## config.mk

```make
export PLATFORM = asap7
export DESIGN_NAME = neopixel_driver
export DESIGN_NICKNAME = d
export VERILOG_FILES = /design/src/rtl/neopixel_driver.sv
export SDC_FILE = /design/constraint.sdc
export NUM_CORES = 1
export LEC_CHECK = 0
export BUFFER_PORTS_ARGS = -buffer_cell BUFx4_ASAP7_75t_R
export CAP_MARGIN = 5
export CELL_PAD_IN_SITES_DETAIL_PLACEMENT = 1
export CELL_PAD_IN_SITES_GLOBAL_PLACEMENT = 2
export CORE_MARGIN = 1
export CORE_UTILIZATION = 41
export CORNER = BC
export DETAILED_ROUTE_END_ITERATION = 6
export GPL_ROUTABILITY_DRIVEN = 0
export PLACE_DENSITY_LB_ADDON = 0.1
export REMOVE_ABC_BUFFERS = 1
export SKIP_LAST_GASP = 1
export SYNTH_ARGS = -nofsm -noshare
export SYNTH_HDL_FRONTEND = slang
export SYNTH_SLANG_ARGS = --single-unit
```

## constraint.sdc

```tcl
# times in ps, capacitances in fF
create_clock -name clock -period 590 [get_ports clock]
set_input_delay 88.5 -clock clock [delete_from_list [all_inputs] [get_ports clock]]
set_output_delay 88.5 -clock clock [all_outputs]
set_load 2 [all_outputs]
```

## src/rtl/neopixel_driver.sv

```systemverilog
// neopixel_driver
//   Holds a GRB colour buffer (NUM_PIXELS x 3 bytes) written one byte per load.
//   On a send request it shifts the whole buffer out as a WS2812 one-wire
//   waveform, then holds the line low for the latch gap before accepting
//   new work.
//
// Ports
//   clock          system clock, all logic on the rising edge
//   reset          synchronous, active-low reset
//   pixel_index    pixel addressed by a load (ignored if >= NUM_PIXELS)
//   color_index    0 = green, 1 = red, 2 = blue, 3 = no-op
//   color_level    byte written by a load
//   load_color     write strobe, one byte per asserted cycle (IDLE only)
//   send_it        start-of-frame strobe (IDLE only, loses to load_color)
//   neo_data       registered WS2812 serial output
//   ready_to_load  high while a load is accepted (IDLE)
//   ready_to_send  high while a send_it is accepted (IDLE)
module neopixel_driver #(
  parameter int NUM_PIXELS = 5,
  parameter int T0H_CYC    = 17,
  parameter int T1H_CYC    = 35,
  parameter int BIT_CYC    = 62,
  parameter int LATCH_CYC  = 2500
) (
  input  logic       clock,
  input  logic       reset,
  input  logic [2:0] pixel_index,
  input  logic [1:0] color_index,
  input  logic [7:0] color_level,
  input  logic       load_color,
  input  logic       send_it,
  output logic       neo_data,
  output logic       ready_to_load,
  output logic       ready_to_send
);

  localparam int MAX_CYC   = (BIT_CYC > LATCH_CYC) ? BIT_CYC : LATCH_CYC;
  localparam int CYC_W     = $clog2(MAX_CYC);
  localparam int PIX_W     = (NUM_PIXELS > 1) ? $clog2(NUM_PIXELS) : 1;
  localparam int NUM_BYTES = NUM_PIXELS * 3;
  localparam int ADDR_W    = $clog2(NUM_BYTES);
  localparam logic [3:0] NUM_PIX_L = 4'(NUM_PIXELS);

  typedef enum logic [1:0] {IDLE, SEND, LATCH} state_t;

  state_t             state_q, state_d;
  logic [CYC_W-1:0]   cyc_q, cyc_d;
  logic [4:0]         bit_q, bit_d;
  logic [PIX_W-1:0]   pix_q, pix_d;
  logic               neo_q, neo_d;
  logic               rdy_q, rdy_d;
  logic [7:0]         buf_q [NUM_BYTES];

  // Write port: byte address = pixel*3 + colour, computed wide enough for
  // out-of-range indices so the validity check happens before truncation.
  logic              wr_en;
  logic [4:0]        wr_full;
  logic [ADDR_W-1:0] wr_addr;

  assign wr_full = {2'b00, pixel_index} * 5'd3 + {3'b000, color_index};
  assign wr_addr = wr_full[ADDR_W-1:0];
  assign wr_en   = (state_q == IDLE) && load_color &&
                   ({1'b0, pixel_index} < NUM_PIX_L) && (color_index != 2'd3);

  // Read port looks at the next-state counters so the registered output
  // lines up with the bit being transmitted. bit_d[4:3] selects G/R/B and
  // ~bit_d[2:0] walks each byte MSB first.
  logic [ADDR_W-1:0] rd_addr;
  logic              rd_bit;

  assign rd_addr = ADDR_W'(pix_d) * ADDR_W'(3) + ADDR_W'(bit_d[4:3]);
  assign rd_bit  = buf_q[rd_addr][~bit_d[2:0]];

  always_comb begin
    state_d = state_q;
    cyc_d   = cyc_q;
    bit_d   = bit_q;
    pix_d   = pix_q;
    case (state_q)
      IDLE: begin
        if (send_it && !load_color) begin
          state_d = SEND;
          cyc_d   = '0;
          bit_d   = '0;
          pix_d   = '0;
        end
      end
      SEND: begin
        if (cyc_q == CYC_W'(BIT_CYC - 1)) begin
          cyc_d = '0;
          if (bit_q == 5'd23) begin
            bit_d = '0;
            if (pix_q == PIX_W'(NUM_PIXELS - 1)) begin
              pix_d   = '0;
              state_d = LATCH;
            end else begin
              pix_d = pix_q + PIX_W'(1);
            end
          end else begin
            bit_d = bit_q + 5'd1;
          end
        end else begin
          cyc_d = cyc_q + CYC_W'(1);
        end
      end
      LATCH: begin
        if (cyc_q == CYC_W'(LATCH_CYC - 1)) begin
          cyc_d   = '0;
          state_d = IDLE;
        end else begin
          cyc_d = cyc_q + CYC_W'(1);
        end
      end
      default: state_d = IDLE;
    endcase
  end

  always_comb begin
    neo_d = 1'b0;
    rdy_d = (state_d == IDLE);
    if (state_d == SEND) begin
      neo_d = rd_bit ? (cyc_d < CYC_W'(T1H_CYC)) : (cyc_d < CYC_W'(T0H_CYC));
    end
  end

  always_ff @(posedge clock) begin
    if (!reset) begin
      state_q <= IDLE;
      cyc_q   <= '0;
      bit_q   <= '0;
      pix_q   <= '0;
      neo_q   <= 1'b0;
      rdy_q   <= 1'b1;
    end else begin
      state_q <= state_d;
      cyc_q   <= cyc_d;
      bit_q   <= bit_d;
      pix_q   <= pix_d;
      neo_q   <= neo_d;
      rdy_q   <= rdy_d;
    end
  end

  // One register per buffer byte so reset can clear the whole buffer.
  generate
    for (genvar gi = 0; gi < NUM_BYTES; gi++) begin : g_buf
      always_ff @(posedge clock) begin
        if (!reset) begin
          buf_q[gi] <= 8'h00;
        end else if (wr_en && (wr_addr == ADDR_W'(gi))) begin
          buf_q[gi] <= color_level;
        end
      end
    end
  endgenerate

  assign neo_data      = neo_q;
  assign ready_to_load = rdy_q;
  assign ready_to_send = rdy_q;

endmodule

```

## asap7_excerpts/config.mk

```make
# Some lines of asap7/config.mk
# The design's config.mk overrides what is set with ?=.
export DONT_USE_CELLS          = *x1p*_ASAP7* *xp*_ASAP7*
export DONT_USE_CELLS          += SDF* ICG*
export IO_PLACER_H             ?= M4
export IO_PLACER_V             ?= M5
export PLACE_DENSITY ?= 0.60
export MIN_ROUTING_LAYER       ?= M2
export MIN_CLK_ROUTING_LAYER   ?= M4
export MAX_ROUTING_LAYER       ?= M7
```

## asap7_excerpts/tech.lef

```lef
# Some lines of asap7/lef/asap7_tech_1x_201209.lef
LAYER M1
  TYPE ROUTING ;
  DIRECTION VERTICAL ;
  PITCH 0.036 ;
  WIDTH 0.018 ;
END M1
LAYER M2
  TYPE ROUTING ;
  DIRECTION HORIZONTAL ;
  WIDTH 0.018 ;
  PITCH 0.045 0.036 ;
END M2
LAYER M3
  TYPE ROUTING ;
  DIRECTION VERTICAL ;
  PITCH 0.036 ;
  WIDTH 0.018 ;
END M3
LAYER M4
  TYPE ROUTING ;
  DIRECTION HORIZONTAL ;
  PITCH 0.048 ;
  WIDTH 0.024 ;
END M4
LAYER M5
  TYPE ROUTING ;
  DIRECTION VERTICAL ;
  PITCH 0.048 ;
  WIDTH 0.024 ;
END M5
LAYER M6
  TYPE ROUTING ;
  DIRECTION HORIZONTAL ;
  PITCH 0.064 ;
  WIDTH 0.032 ;
END M6
LAYER M7
  TYPE ROUTING ;
  DIRECTION VERTICAL ;
  PITCH 0.064 ;
  WIDTH 0.032 ;
  TYPE ROUTING ;
  DIRECTION VERTICAL ;
END M7
# Some lines of asap7/lef/asap7sc7p5t_28_R_1x_220121a.lef
SITE asap7sc7p5t
  CLASS CORE ;
  SIZE 0.054 BY 0.270 ;
END asap7sc7p5t
```

## asap7_excerpts/setRC.tcl

```tcl
# Some lines of asap7/setRC.tcl
# Resistance in kohm and capacitance in fF, per um of wire. Final timing uses extracted values instead.
set_layer_rc -layer M2 -resistance 4.62311E-02 -capacitance 1.84542E-01
set_layer_rc -layer M3 -resistance 3.63251E-02 -capacitance 1.53955E-01
set_layer_rc -layer M4 -resistance 2.03083E-02 -capacitance 1.89434E-01
set_layer_rc -layer M5 -resistance 1.93005E-02 -capacitance 1.71593E-01
set_layer_rc -layer M6 -resistance 1.18619E-02 -capacitance 1.76146E-01
set_layer_rc -layer M7 -resistance 1.25311E-02 -capacitance 1.47030E-01
set_wire_rc -signal -resistance 3.23151E-02 -capacitance 1.73323E-01
set_wire_rc -clock -resistance 5.13971E-02 -capacitance 1.44549E-01
```

## asap7_excerpts/cells.lib

```liberty
/* Excerpt of the cell library that the flow read, with its values unchanged. Cells: for some kinds
   of gate, the type with the most instances after synthesis of run 1. It also covers part of the
   worst setup path after layout of run 1. Delay tables are given for some arcs of that path, cut to
   the rows and columns near its slews and loads. Where several tables fit an arc's edges, the
   slowest sets its delay; tables that set no delay on this path are left out. Units and nominal
   conditions, the same in each file, are given once. Everything else is left out. */
/* asap7/lib/NLDM/asap7sc7p5t_AO_RVT_FF_nldm_211120.lib.gz */
library (asap7sc7p5t_AO_RVT_FF_nldm_211120) {
  delay_model : table_lookup;
  capacitive_load_unit (1,ff);
  leakage_power_unit : "1pW";
  time_unit : "1ps";
  voltage_unit : "1V";
  nom_temperature : 0;
  nom_voltage : 0.77;
  operating_conditions (PVT_0P77V_0C) {
    process : 1;
    temperature : 0;
    voltage : 0.77;
  }
  lu_table_template (delay_template_7x7_x1) {
    variable_1 : input_net_transition;
    variable_2 : total_output_net_capacitance;
  }
  cell (AO21x1_ASAP7_75t_R) {
    area : 0.08748;
    leakage_power () {
      value : 82.0151;
    }
    pin (Y) {
      direction : output;
      function : "(A1 * A2) + (B)";
    }
    pin (A1) {
      direction : input;
      capacitance : 0.620008;
    }
    pin (A2) {
      direction : input;
      capacitance : 0.634173;
    }
    pin (B) {
      direction : input;
      capacitance : 0.634463;
    }
  }
  cell (AO32x1_ASAP7_75t_R) {
    area : 0.11664;
    pin (Y) {
      direction : output;
      function : "(A1 * A2 * A3) + (B1 * B2)";
      timing () {
        related_pin : "A2";
        timing_sense : positive_unate;
        timing_type : combinational;
        when : "(A1 * A3 * B1 * !B2)";
        cell_fall (delay_template_7x7_x1) {
          index_1 ("5, 10");
          index_2 ("0.72, 1.44");
          values ( \
            "20.2424, 22.6815", \
            "21.3967, 23.839" \
          );
        }
      }
    }
    pin (A1) {
      direction : input;
      capacitance : 0.555933;
    }
    pin (A2) {
      direction : input;
      capacitance : 0.469737;
    }
    pin (A3) {
      direction : input;
      capacitance : 0.517448;
    }
    pin (B1) {
      direction : input;
      capacitance : 0.485909;
    }
    pin (B2) {
      direction : input;
      capacitance : 0.443089;
    }
  }
}
/* asap7/lib/NLDM/asap7sc7p5t_INVBUF_RVT_FF_nldm_220122.lib.gz */
library (asap7sc7p5t_INVBUF_RVT_FF_nldm_211120) {
  lu_table_template (delay_template_7x7_x1) {
    variable_1 : input_net_transition;
    variable_2 : total_output_net_capacitance;
  }
  cell (INVx1_ASAP7_75t_R) {
    area : 0.04374;
    leakage_power () {
      value : 32.6162;
    }
    pin (Y) {
      direction : output;
      function : "!A";
      timing () {
        related_pin : "A";
        timing_sense : negative_unate;
        timing_type : combinational;
        cell_fall (delay_template_7x7_x1) {
          index_1 ("20, 40");
          index_2 ("1.44, 2.88, 5.76, 11.52");
          values ( \
            "10.1602, 14.3589, 21.2492, 34.4354", \
            "13.0167, 18.6943, 27.2499, 40.9069" \
          );
        }
      }
    }
    pin (A) {
      direction : input;
      capacitance : 0.683716;
    }
  }
}
/* asap7/lib/NLDM/asap7sc7p5t_OA_RVT_FF_nldm_211120.lib.gz */
library (asap7sc7p5t_OA_RVT_FF_nldm_211120) {
  lu_table_template (delay_template_7x7_x1) {
    variable_1 : input_net_transition;
    variable_2 : total_output_net_capacitance;
  }
  cell (OAI21x1_ASAP7_75t_R) {
    area : 0.11664;
    pin (Y) {
      direction : output;
      function : "(!A1 * !A2) + (!B)";
      timing () {
        related_pin : "B";
        timing_sense : negative_unate;
        timing_type : combinational;
        when : "(!A1 * A2)";
        cell_fall (delay_template_7x7_x1) {
          index_1 ("10, 20, 40");
          index_2 ("1.44, 2.88, 5.76");
          values ( \
            "9.36725, 12.2977, 18.1639", \
            "11.7389, 15.2334, 21.1872", \
            "14.8063, 19.3571, 26.8192" \
          );
        }
      }
    }
    pin (A1) {
      direction : input;
      capacitance : 1.23921;
    }
    pin (A2) {
      direction : input;
      capacitance : 1.07892;
    }
    pin (B) {
      direction : input;
      capacitance : 1.37889;
    }
  }
}
/* asap7/lib/NLDM/asap7sc7p5t_SIMPLE_RVT_FF_nldm_211120.lib.gz */
library (asap7sc7p5t_SIMPLE_RVT_FF_nldm_250407) {
  lu_table_template (delay_template_7x7) {
    variable_1 : input_net_transition;
    variable_2 : total_output_net_capacitance;
  }
  cell (AND3x1_ASAP7_75t_R) {
    area : 0.08748;
    cell_leakage_power : 64.4823;
    leakage_power () {
      value : 64.4823;
    }
    pin (Y) {
      direction : output;
      function : "(A * B * C)";
    }
    pin (A) {
      direction : input;
      capacitance : 0.653322;
    }
    pin (B) {
      direction : input;
      capacitance : 0.612447;
    }
    pin (C) {
      direction : input;
      capacitance : 0.645417;
    }
  }
  cell (FAx1_ASAP7_75t_R) {
    area : 0.20412;
    pin (CON) {
      direction : output;
      function : "(!A * !B) + (!A * !CI) + (!B * !CI)";
    }
    pin (SN) {
      direction : output;
      function : "(A * B * !CI) + (A * !B * CI) + (!A * B * CI) + (!A * !B * !CI)";
      timing () {
        related_pin : "CON";
        timing_sense : negative_unate;
        timing_type : combinational_rise;
        when : "(!A * !B * CI)";
        cell_rise (delay_template_7x7) {
          index_1 ("20, 40, 80");
          index_2 ("0.72, 1.44, 2.88, 5.76");
          values ( \
            "12.8218, 16.15, 21.8342, 32.9483", \
            "16.6515, 21.0538, 28.2091, 39.7575", \
            "21.8325, 27.6352, 37.2531, 52.181" \
          );
        }
      }
    }
    pin (A) {
      direction : input;
      capacitance : 2.04328;
    }
    pin (B) {
      direction : input;
      capacitance : 2.24198;
    }
    pin (CI) {
      direction : input;
      capacitance : 1.65129;
    }
  }
  cell (NAND2x1_ASAP7_75t_R) {
    area : 0.08748;
    pin (Y) {
      direction : output;
      function : "(!A) + (!B)";
      timing () {
        related_pin : "B";
        timing_sense : negative_unate;
        timing_type : combinational;
        cell_rise (delay_template_7x7) {
          index_1 ("20, 40, 80");
          index_2 ("1.44, 2.88, 5.76");
          values ( \
            "12.84, 17.2648, 25.0184", \
            "16.99, 22.7989, 31.8865", \
            "23.0692, 30.6842, 42.7136" \
          );
        }
      }
    }
    pin (A) {
      direction : input;
      capacitance : 1.07898;
    }
    pin (B) {
      direction : input;
      capacitance : 1.08055;
    }
  }
  cell (OR4x1_ASAP7_75t_R) {
    area : 0.10206;
    pin (Y) {
      direction : output;
      function : "(A) + (B) + (C) + (D)";
      timing () {
        related_pin : "A";
        timing_sense : positive_unate;
        timing_type : combinational;
        cell_fall (delay_template_7x7) {
          index_1 ("5, 10, 20");
          index_2 ("1.44, 2.88, 5.76, 11.52");
          values ( \
            "24.5747, 29.284, 37.2037, 51.3206", \
            "25.6279, 30.3266, 38.2458, 52.3677", \
            "28.3186, 33.0125, 40.9382, 55.0602" \
          );
        }
      }
    }
    pin (A) {
      direction : input;
      capacitance : 0.65693;
    }
    pin (B) {
      direction : input;
      capacitance : 0.613645;
    }
    pin (C) {
      direction : input;
      capacitance : 0.612334;
    }
    pin (D) {
      direction : input;
      capacitance : 0.630443;
    }
  }
}
/* asap7/lib/NLDM/asap7sc7p5t_SEQ_RVT_FF_nldm_220123.lib */
library (asap7sc7p5t_SEQ_RVT_FF_nldm_220123) {
  lu_table_template (delay_template_7x7) {
    variable_1 : input_net_transition;
    variable_2 : total_output_net_capacitance;
  }
  cell (DFFHQNx1_ASAP7_75t_R) {
    area : 0.2916;
    pin (QN) {
      direction : output;
      function : "IQN";
      timing () {
        related_pin : "CLK";
        timing_sense : non_unate;
        timing_type : rising_edge;
        cell_fall (delay_template_7x7) {
          index_1 ("10, 20");
          index_2 ("2.88, 5.76, 11.52");
          values ( \
            "43.095, 51.954, 66.7169", \
            "45.8049, 54.6668, 69.46" \
          );
        }
      }
    }
    pin (CLK) {
      direction : input;
      capacitance : 0.52201;
    }
    pin (D) {
      direction : input;
      capacitance : 0.62135;
    }
    ff (IQN,IQNN) {
      clocked_on : "CLK";
      next_state : "!D";
    }
  }
}
```

Cells and area after synthesis of run 1, for the excerpt's cell types
{ "synth_cell_usage": {"columns": ["cell", "count", "total_area_um2"], "rows": [
  ["AO21x1", 190, 16.621],
  ["AND3x1", 161, 14.084],
  ["INVx1", 158, 6.911],
  ["DFFHQNx1", 144, 41.990],
  ["NAND2x1", 25, 2.187],
  ["OAI21x1", 17, 1.983],
  ["OR4x1", 12, 1.225],
  ["FAx1", 4, 0.816],
  ["AO32x1", 3, 0.350],
  ["types not in the excerpt (36)", 320, 33.709],
  ["all cells", 1034, 119.877]
]} }

Worst setup path after layout of run 1, arc by arc
Loads are pin plus wire capacitance. Wire resistance can move a delay away from a plain table lookup.
{ "layout_path_start": {"path_type": "flip-flop to flip-flop", "launch_clk_at_ps": 63.0} }
{ "layout_arcs": {"columns": ["cell", "arc", "edge_in_out", "wire_delay_in_ps", "in_slew_ps", "fanout", "load_cap_fF", "arc_delay_ps", "t_out_ps"], "rows": [
  ["DFFHQNx1", "CLK->QN", "rise->fall", 0.0, 12.9, 8, 5.75, 52.5, 115.5],
  ["INVx1", "A->Y", "fall->rise", 0.2, 39.2, 7, 6.32, 31.4, 147.1],
  ["AND5x2", "C->Y", "rise->rise", 0.9, 45.2, 6, 7.73, 42.5, 190.5],
  ["AO31x2", "A1->Y", "rise->rise", 2.5, 34.1, 2, 2.17, 23.0, 215.9],
  ["OAI21x1", "B->Y", "rise->fall", 0.2, 12.9, 6, 5.07, 17.4, 233.5],
  ["NAND2x1", "B->Y", "fall->rise", 0.6, 28.8, 2, 3.26, 20.7, 254.8],
  ["FAx1", "B->CON", "rise->fall", 0.3, 34.3, 1, 2.19, 26.6, 281.7],
  ["FAx1", "CON->SN", "fall->rise", 0.0, 33.7, 2, 1.59, 20.2, 301.8],
  ["INVx1", "A->Y", "rise->fall", 0.1, 39.8, 2, 1.60, 13.6, 315.5],
  ["OR4x1", "A->Y", "fall->fall", 0.1, 17.1, 4, 3.18, 33.0, 348.6],
  ["INVx1", "A->Y", "fall->rise", 0.1, 23.0, 1, 1.77, 13.1, 361.8],
  ["FAx1", "CI->CON", "rise->fall", 0.2, 16.5, 2, 2.16, 20.4, 382.4],
  ["FAx1", "CON->SN", "fall->rise", 0.0, 33.2, 1, 0.75, 15.5, 397.9],
  ["BUFx3", "A->Y", "rise->rise", 0.1, 29.0, 12, 9.86, 24.8, 422.8],
  ["INVx1", "A->Y", "rise->fall", 0.5, 24.9, 11, 9.66, 31.1, 454.5],
  ["OA21x2", "B->Y", "fall->fall", 0.3, 53.6, 1, 0.87, 23.0, 477.8],
  ["OA21x2", "B->Y", "fall->fall", 0.1, 6.9, 1, 0.55, 11.8, 489.7],
  ["OA211x2", "B->Y", "fall->fall", 0.0, 6.2, 1, 1.20, 25.4, 515.2],
  ["OA31x2", "A2->Y", "fall->fall", 0.1, 10.4, 1, 0.70, 16.8, 532.1],
  ["AO221x1", "B1->Y", "fall->fall", 0.1, 7.7, 1, 0.62, 19.2, 551.4],
  ["AO32x1", "A2->Y", "fall->fall", 0.0, 8.4, 1, 1.41, 23.3, 574.8],
  ["OAI21x1", "A1->Y", "fall->rise", 0.1, 12.0, 1, 0.68, 9.5, 584.4]
]} }
{ "layout_capture": {"t_arrival_ps": 584.5, "t_required_ps": 643.8, "setup_slack_ps": 59.3} }

==> results.md, run 1 <==
- Final period util: 0.899
- Util after Layout: 0.433
- Hold WC Path Type: register to register
- Synthesis-stage register bit count: 144
- Num CTS Buffers: 17
- Worst skew pair latency: 64 ps
- Sequential Power Share: 0.476
- Hold WS: 53.1 ps
- Setup Buffers After CTS: 0
- PortBufs: 19
- TNS Setup: 0 ps
- Max Fclk: 1.88 GHz
- Overflow after GRT: 0
- Worst-margin pin slew: 190 ps
- Int Pwr: 598 uW
- Worst EP required: 644 ps
- 1st-iter DRT viols: 256
- Clk pwr share: 0.443
- Residual DRC: 0
- Worst-path maximum fanout: 12
- Sw power: 200 uW
- Largest net degree at the start of global routing: 73
- Die footprint: 365 um^2
- Ys flop type: DFFHQNx1
- Post-route insts no fill: 1155
- Ranking of synthesized cells by area: DFFHQNx1 35%, AO21x1 14%, AND3x1 12%, INVx1 5.8%, OA21x2 3.3%
- Starting Density: 0.413
- Worst R2R Setup Slack: 59 ps
- WL M4: 189 um
- Peak VDD IR: 2190 uV
- Die Y: 19.1 um
- Dpl hpwl: 2160 um
- Final WL: 3240 um
- Clock root buffer: BUFx4
- Post-route ant nets: 0
- Sequential area share after synthesis: 0.350
- Fill count: 1910
- I/O pins: 20
- Sink Count: 144
- Status: completed
- Share of layout cells above drive strength 1: 0.185
- Mean post-synth cell area: 0.116 um^2
- Slew headroom: 0.406
- Post-CTS sizing: 0
- Max Cap Viol: 0
- Area leader, netlist: DFFHQNx1
- CTS tree: done
- Post-Synthesis Cells: 1034
- # hold bufs at CTS: 0
- Worst EP arrival: 584 ps
- Async SR Flop Fraction: 0
- CTS Buffer Depth: 2
- Worst setup EP type: register
- Post-Synthesis Cell Area: 120 um^2
- First-pass GRT wire length: 4830 um
- Via count: 9335
- Clock Pin Slew Worst Setup and Hold Paths: 13 ps
- # diodes: 0
- Clock skew: 3.98 ps
- Vias in the first global route: 8399
- Number of vias per cell: 8.08
- GRT Resource Usage Total: 0.109
- Setup-failing EPs final: 0
- Area share of the leading cell type in the synthesized netlist: 0.350
- LEAKAGE: 87.8 nW
- Post-layout min period: 531 ps
- Htree depth: 4
- Switching share of power: 0.250
- Synthesis Warnings: 2
- DRT Pass-1 Iters: 4
- M2 Wirelength: 1450 um
- WL/cell: 2.81 um
- Critical path class: register to register
- RSZ-0062 raised after global routing: no
- Yosys cell types: 45
- Core ar.: 290 um^2
- Final net count: 1037
- Total power: 797 uW
- Comb power frac: 0.080
- Max Slew Vio Count: 0
- Type of origin of the critical path: register
- Endpoints failing hold: 0
- P&R area growth vs syn: 4.93%
- Row count: 63
- M3 WL: 1570 um
- PwrDens: 6340 nW/um^2
- Inst Count DP: 1123
- Die W: 19.1 um
worst paths after layout:
| path | startpoint | end | cells past startpoint |
|---|---|---|---|
| setup / recovery | cyc_q[0]$_SDFF_PN0_ | neo_data$_SDFF_PN0_ | 19 |
| hold reg to reg | buf_q[11][3]$_SDFFCE_PN0P_ | buf_q[11][3]$_SDFFCE_PN0P_ | 3 |
| hold / removal | buf_q[11][3]$_SDFFCE_PN0P_ | buf_q[11][3]$_SDFFCE_PN0P_ | 3 |
| setup reg to reg | cyc_q[0]$_SDFF_PN0_ | neo_data$_SDFF_PN0_ | 19 |
per-layer routing:
| layer | vias up | global-route usage | share of wire |
|---|---|---|---|
| M6 | 0 | 0 | 0 |
| M5 | 0 | 0.0196 | 0.011 |
| M1 | 3516 | - | - |
| M7 | - | 0 | 0 |
| M4 | 41 | 0.0202 | 0.058 |
| M3 | 403 | 0.218 | 0.48 |
| M2 | 5375 | 0.268 | 0.45 |
cells by family after synthesis:
kind of cell               after synthesis  share of synthesized area
AOI/OAI and AO/OA                      309                      0.266
xor gates and xnor gates                 9                     0.0122
adders and majority gates                4                    0.00681
buffers and inverters                  219                     0.0995
DFF                                    144                      0.350
and+or+nand+nor                        349                      0.265
flip-flops by register name (all words and copies together) (netlist names):
register,cells
cyc_q,12
pix_q,3
buf_q,120
ready_to_load,1
state_q,2
bit_q,5
neo_data,1
cells in the mapped netlist (all sizes together) (2+ instances only):
cell	n
XOR2	3
AO211	2
OR5	5
OA31	4
OA211	14
INV	158
AO31	2
AOI21	10
AOI221	4
NAND3	2
DFFHQN	144
AOI211	2
OR2	25
FA	4
BUF	61
AO22	4
OR3	40
AO222	2
OA22	2
OA21	39
NAND2	26
OR4	12
AND4	13
AO221	10
NOR3	2
XNOR2	6
NOR2	28
AO32	3
AO21	191
AND2	31
OAI21	17
AND3	161
AND5	4
cell type report:
cell class | count | area (um^2) | share of cell area
Multi-Input combinational cell | 671 | 66.0 | 0.524
Sequential cell | 144 | 42.0 | 0.334
Inverter | 158 | 6.91 | 0.0549
Clock buffer | 23 | 4.13 | 0.0328
Tap cell | 126 | 3.67 | 0.0292
Timing Repair Buffer | 24 | 2.43 | 0.0194
Clock inverter | 9 | 0.685 | 0.00545
through the flow:
stage	setup WS, ps	cell area [um^2]
after floorplan	-233	115
after global placement	64.3	121
after detailed placement	60.8	121
after CTS	64.5	126
after global routing	39.6	126
final	59.3	126
power by group through the flow:
stage	clock, mW	combinational, mW	sequential (mW)
detailed placement	0	0.0640	0.392
floorplan	0	0.0399	0.391
global placement	0	0.0640	0.392
finish	0.354	0.0639	0.380
global route	0.371	0.0667	0.380
CTS	0.359	0.0642	0.380
placed cells by master (no fill, tap or decap), types with 4 or more instances in the layout:
cell        n
BUFx3       4
BUFx10     16
BUFx4      20
AND3x1    161
AO22x1      4
OR3x1      39
OA21x2     39
BUFx2       4
OR2x2      25
OR4x1      12
AO21x1    190
OAI21x1    17
AOI221x1    4
AO221x1    10
OA211x2    14
XNOR2x2     5
INVx1     158
NOR2x1     28
DFFHQNx1  144
FAx1        4
NAND2x1    25
INVx3       8
AOI21x1    10
AND4x1     13
OA31x2      4
AND2x2     29
OR5x1       5
critical path: stages (launching register included):
cell and delay, ps:
DFFHQNx1 52, INVx1 31, AND5x2 42, AO31x2 23, OAI21x1 17, NAND2x1 21
FAx1 47, INVx1 14, OR4x1 33, INVx1 13, FAx1 36, BUFx3 25
INVx1 31, OA21x2 23, OA21x2 12, OA211x2 25, OA31x2 17, AO221x1 19
AO32x1 23, OAI21x1 10
(Power assumes the default switching activity.)
==> run 2, diff against run 1 <==
--- a/config.mk
+++ b/config.mk
@@ -15,7 +15,6 @@
 export DETAILED_ROUTE_END_ITERATION = 6
 export GPL_ROUTABILITY_DRIVEN = 0
 export PLACE_DENSITY_LB_ADDON = 0.1
-export REMOVE_ABC_BUFFERS = 1
 export SKIP_LAST_GASP = 1
 export SYNTH_ARGS = -nofsm -noshare
 export SYNTH_HDL_FRONTEND = slang
==> results.md, run 2 (same netlist as run 1, synthesis figures left out) <==
- Final WL: 3200 um (-1.4%)
- PortBufs: 19 (unchanged)
- DRT Pass-1 Iters: 4 (unchanged)
- Htree depth: 4 (unchanged)
- Util after Layout: 0.435 (+0.00181)
- Clock Pin Slew Worst Setup and Hold Paths: 13 ps (about the same)
- CP peak stage delay: 55 ps (+2 ps)
- Post-layout min period: 528 ps (-2.88 ps)
- CTS Buffer Depth: 2 (unchanged)
- Comb power frac: 0.076 (-0.004)
- Peak VDD IR: 2250 uV (+2.5%)
- Row count: 63 (unchanged)
- # hold bufs at CTS: 0 (unchanged)
- 1st-iter DRT viols: 260 (+1.6%)
- Overflow after GRT: 0 (unchanged)
- Status: completed
- Vias in the first global route: 8229 (-2.0%)
- Die W: 19.1 um (unchanged)
- Starting Density: 0.413 (unchanged)
- Residual DRC: 0 (unchanged)
- Endpoints failing hold: 0 (unchanged)
- Max Cap Viol: 0 (unchanged)
- Worst-path maximum fanout: 12 (unchanged)
- Total power: 840 uW (+5.3%)
- Final net count: 1036 (-0.096%)
- Worst setup EP type: register
- Clock skew: 4.75 ps (+0.774 ps)
- Cell area after layout: 126 um^2 (+0.42%)
- CP Cell Sequence: AND4x1 > AND5x2 > NAND2x1 > OR5x1 > OA21x2 > FAx1 > INVx1 > OR4x1 > INVx1 > FAx1 > BUFx3 > INVx1 > OA21x2 > OA21x2 > OA211x2 > OA31x2 > AO221x1 > AO32x1 > OAI21x1
- Largest net degree at the start of global routing: 74 (+1.4%)
- Die Y: 19.1 um (unchanged)
- Hold WC Path Type: register to register
- Type of origin of the critical path: register
- Clk pwr share: 0.472 (+0.029)
- WL/cell: 2.77 um (-1.4%)
- GRT Resource Usage Total: 0.106 (-0.00246)
- Int Pwr: 630 uW (+5.3%)
- Core ar.: 290 um^2 (unchanged)
- Post-route ant nets: 0 (unchanged)
- Die footprint: 365 um^2 (unchanged)
- Slowest-stage cell, CP: DFFHQNx1
- Post-CTS sizing: 0 (unchanged)
- P&R area growth vs syn: 5.36%
- Worst EP required: 643 ps (about the same)
- Clock root buffer: BUFx4
- Num CTS Buffers: 17 (unchanged)
- Critical path class: register to register
- Setup Buffers After CTS: 0 (unchanged)
- Most flop-heavy register: buf_q
- # diodes: 0 (unchanged)
- Share of layout cells above drive strength 1: 0.184 (-0.000793)
- Sink Count: 144 (unchanged)
- Largest registers: buf_q x120, cyc_q x12, bit_q x5
- Max reg flops: 120 (unchanged)
- Final period util: 0.895 (-0.00488)
- Max Fclk: 1.89 GHz (+0.55%)
- Via count: 9166 (-1.8%)
- Sw power: 210 uW (+5.4%)
- Setup-failing EPs final: 0 (unchanged)
- PwrDens: 6650 nW/um^2 (+4.9%)
- Dpl hpwl: 2170 um (+0.55%)
- Max Slew Vio Count: 0 (unchanged)
- Worst-margin pin slew: 160 ps (-30.3 ps)
- Sequential Power Share: 0.452 (-0.024)
- First-pass GRT wire length: 4730 um (-2.0%)
- Switching share of power: 0.250 (about the same)
- Most frequent cells in the layout: 190 x AO21x1, 161 x AND3x1, 158 x INVx1
- Slew headroom: 0.501 (+0.0948)
- I/O pins: 20 (unchanged)
- Worst skew pair latency: 65 ps (about the same)
- LEAKAGE: 88.2 nW (+0.51%)
- Worst EP arrival: 581 ps (-3 ps)
- RSZ-0062 raised after global routing: no
- CTS tree: done
- Dpl cell area: 121 um^2 (-0.12%)
- Synthesized net count: 1055
- Number of vias per cell: 7.94 (-1.7%)
- TNS Setup: 0 ps (unchanged)
- Commonest non-fill, non-tap cell in the layout: AO21x1
[run 2: layout make-up]
class                           count  area (um^2)
Sequential cell                   144         42.0
Clock inverter                     10        0.860
Clock buffer                       22         4.62
Tap cell                          126         3.67
Fill cell                        1884          164
Inverter                          158         6.91
Timing Repair Buffer               23         2.29
Multi-Input combinational cell    671         66.0
[run 2: through the flow]
stage,cells,hold slack (ps),worst slack (ps)
after floorplan,1034,50.6,87.6
after global placement,1122,52.6,62.2
after detailed placement,1122,52.6,59.1
after CTS,1154,50.8,63.8
after global routing,1154,52.6,45.4
final,1154,53.2,62.2
[run 2: worst max-delay path, delay by kind of cell (launching register included)]
family	cells	cell delay, ps
adders and majority gates	2	73
DFF	1	55
AOI/OAI and AO/OA	8	148
buffers and inverters	4	79
and+or+nand+nor	5	157
[run 2: metal layers]
| layer | vias up | wire length [um] | track usage |
|---|---|---|---|
| M7 | - | 0 | 0 |
| M5 | 0 | 45 | 0.0217 |
| M6 | 0 | 0 | 0 |
| M1 | 3512 | - | - |
| M4 | 45 | 190 | 0.0198 |
| M2 | 5209 | 1420 | 0.265 |
| M3 | 400 | 1530 | 0.209 |
[run 2: path summary, 6_finish.rpt]
kind,startpoint,end,slack [ps],cells past startpoint
hold reg to reg,buf_q[11][3]$_SDFFCE_PN0P_,buf_q[11][3]$_SDFFCE_PN0P_,53,3
setup / recovery,cyc_q[6]$_SDFF_PN0_,neo_data$_SDFF_PN0_,62,19
setup reg to reg,cyc_q[6]$_SDFF_PN0_,neo_data$_SDFF_PN0_,62,19
hold / removal,buf_q[11][3]$_SDFFCE_PN0P_,buf_q[11][3]$_SDFFCE_PN0P_,53,3
[run 2: power by group through the flow]
stage	combinational (mW)	sequential [mW]	clock [mW]
6_report	0.0640	0.380	0.396
5_1_grt	0.0671	0.380	0.410
4_1_cts	0.0645	0.380	0.399
3_5_place_dp	0.0644	0.392	0
3_3_place_gp	0.0643	0.392	0
2_1_floorplan	0.0525	0.391	0
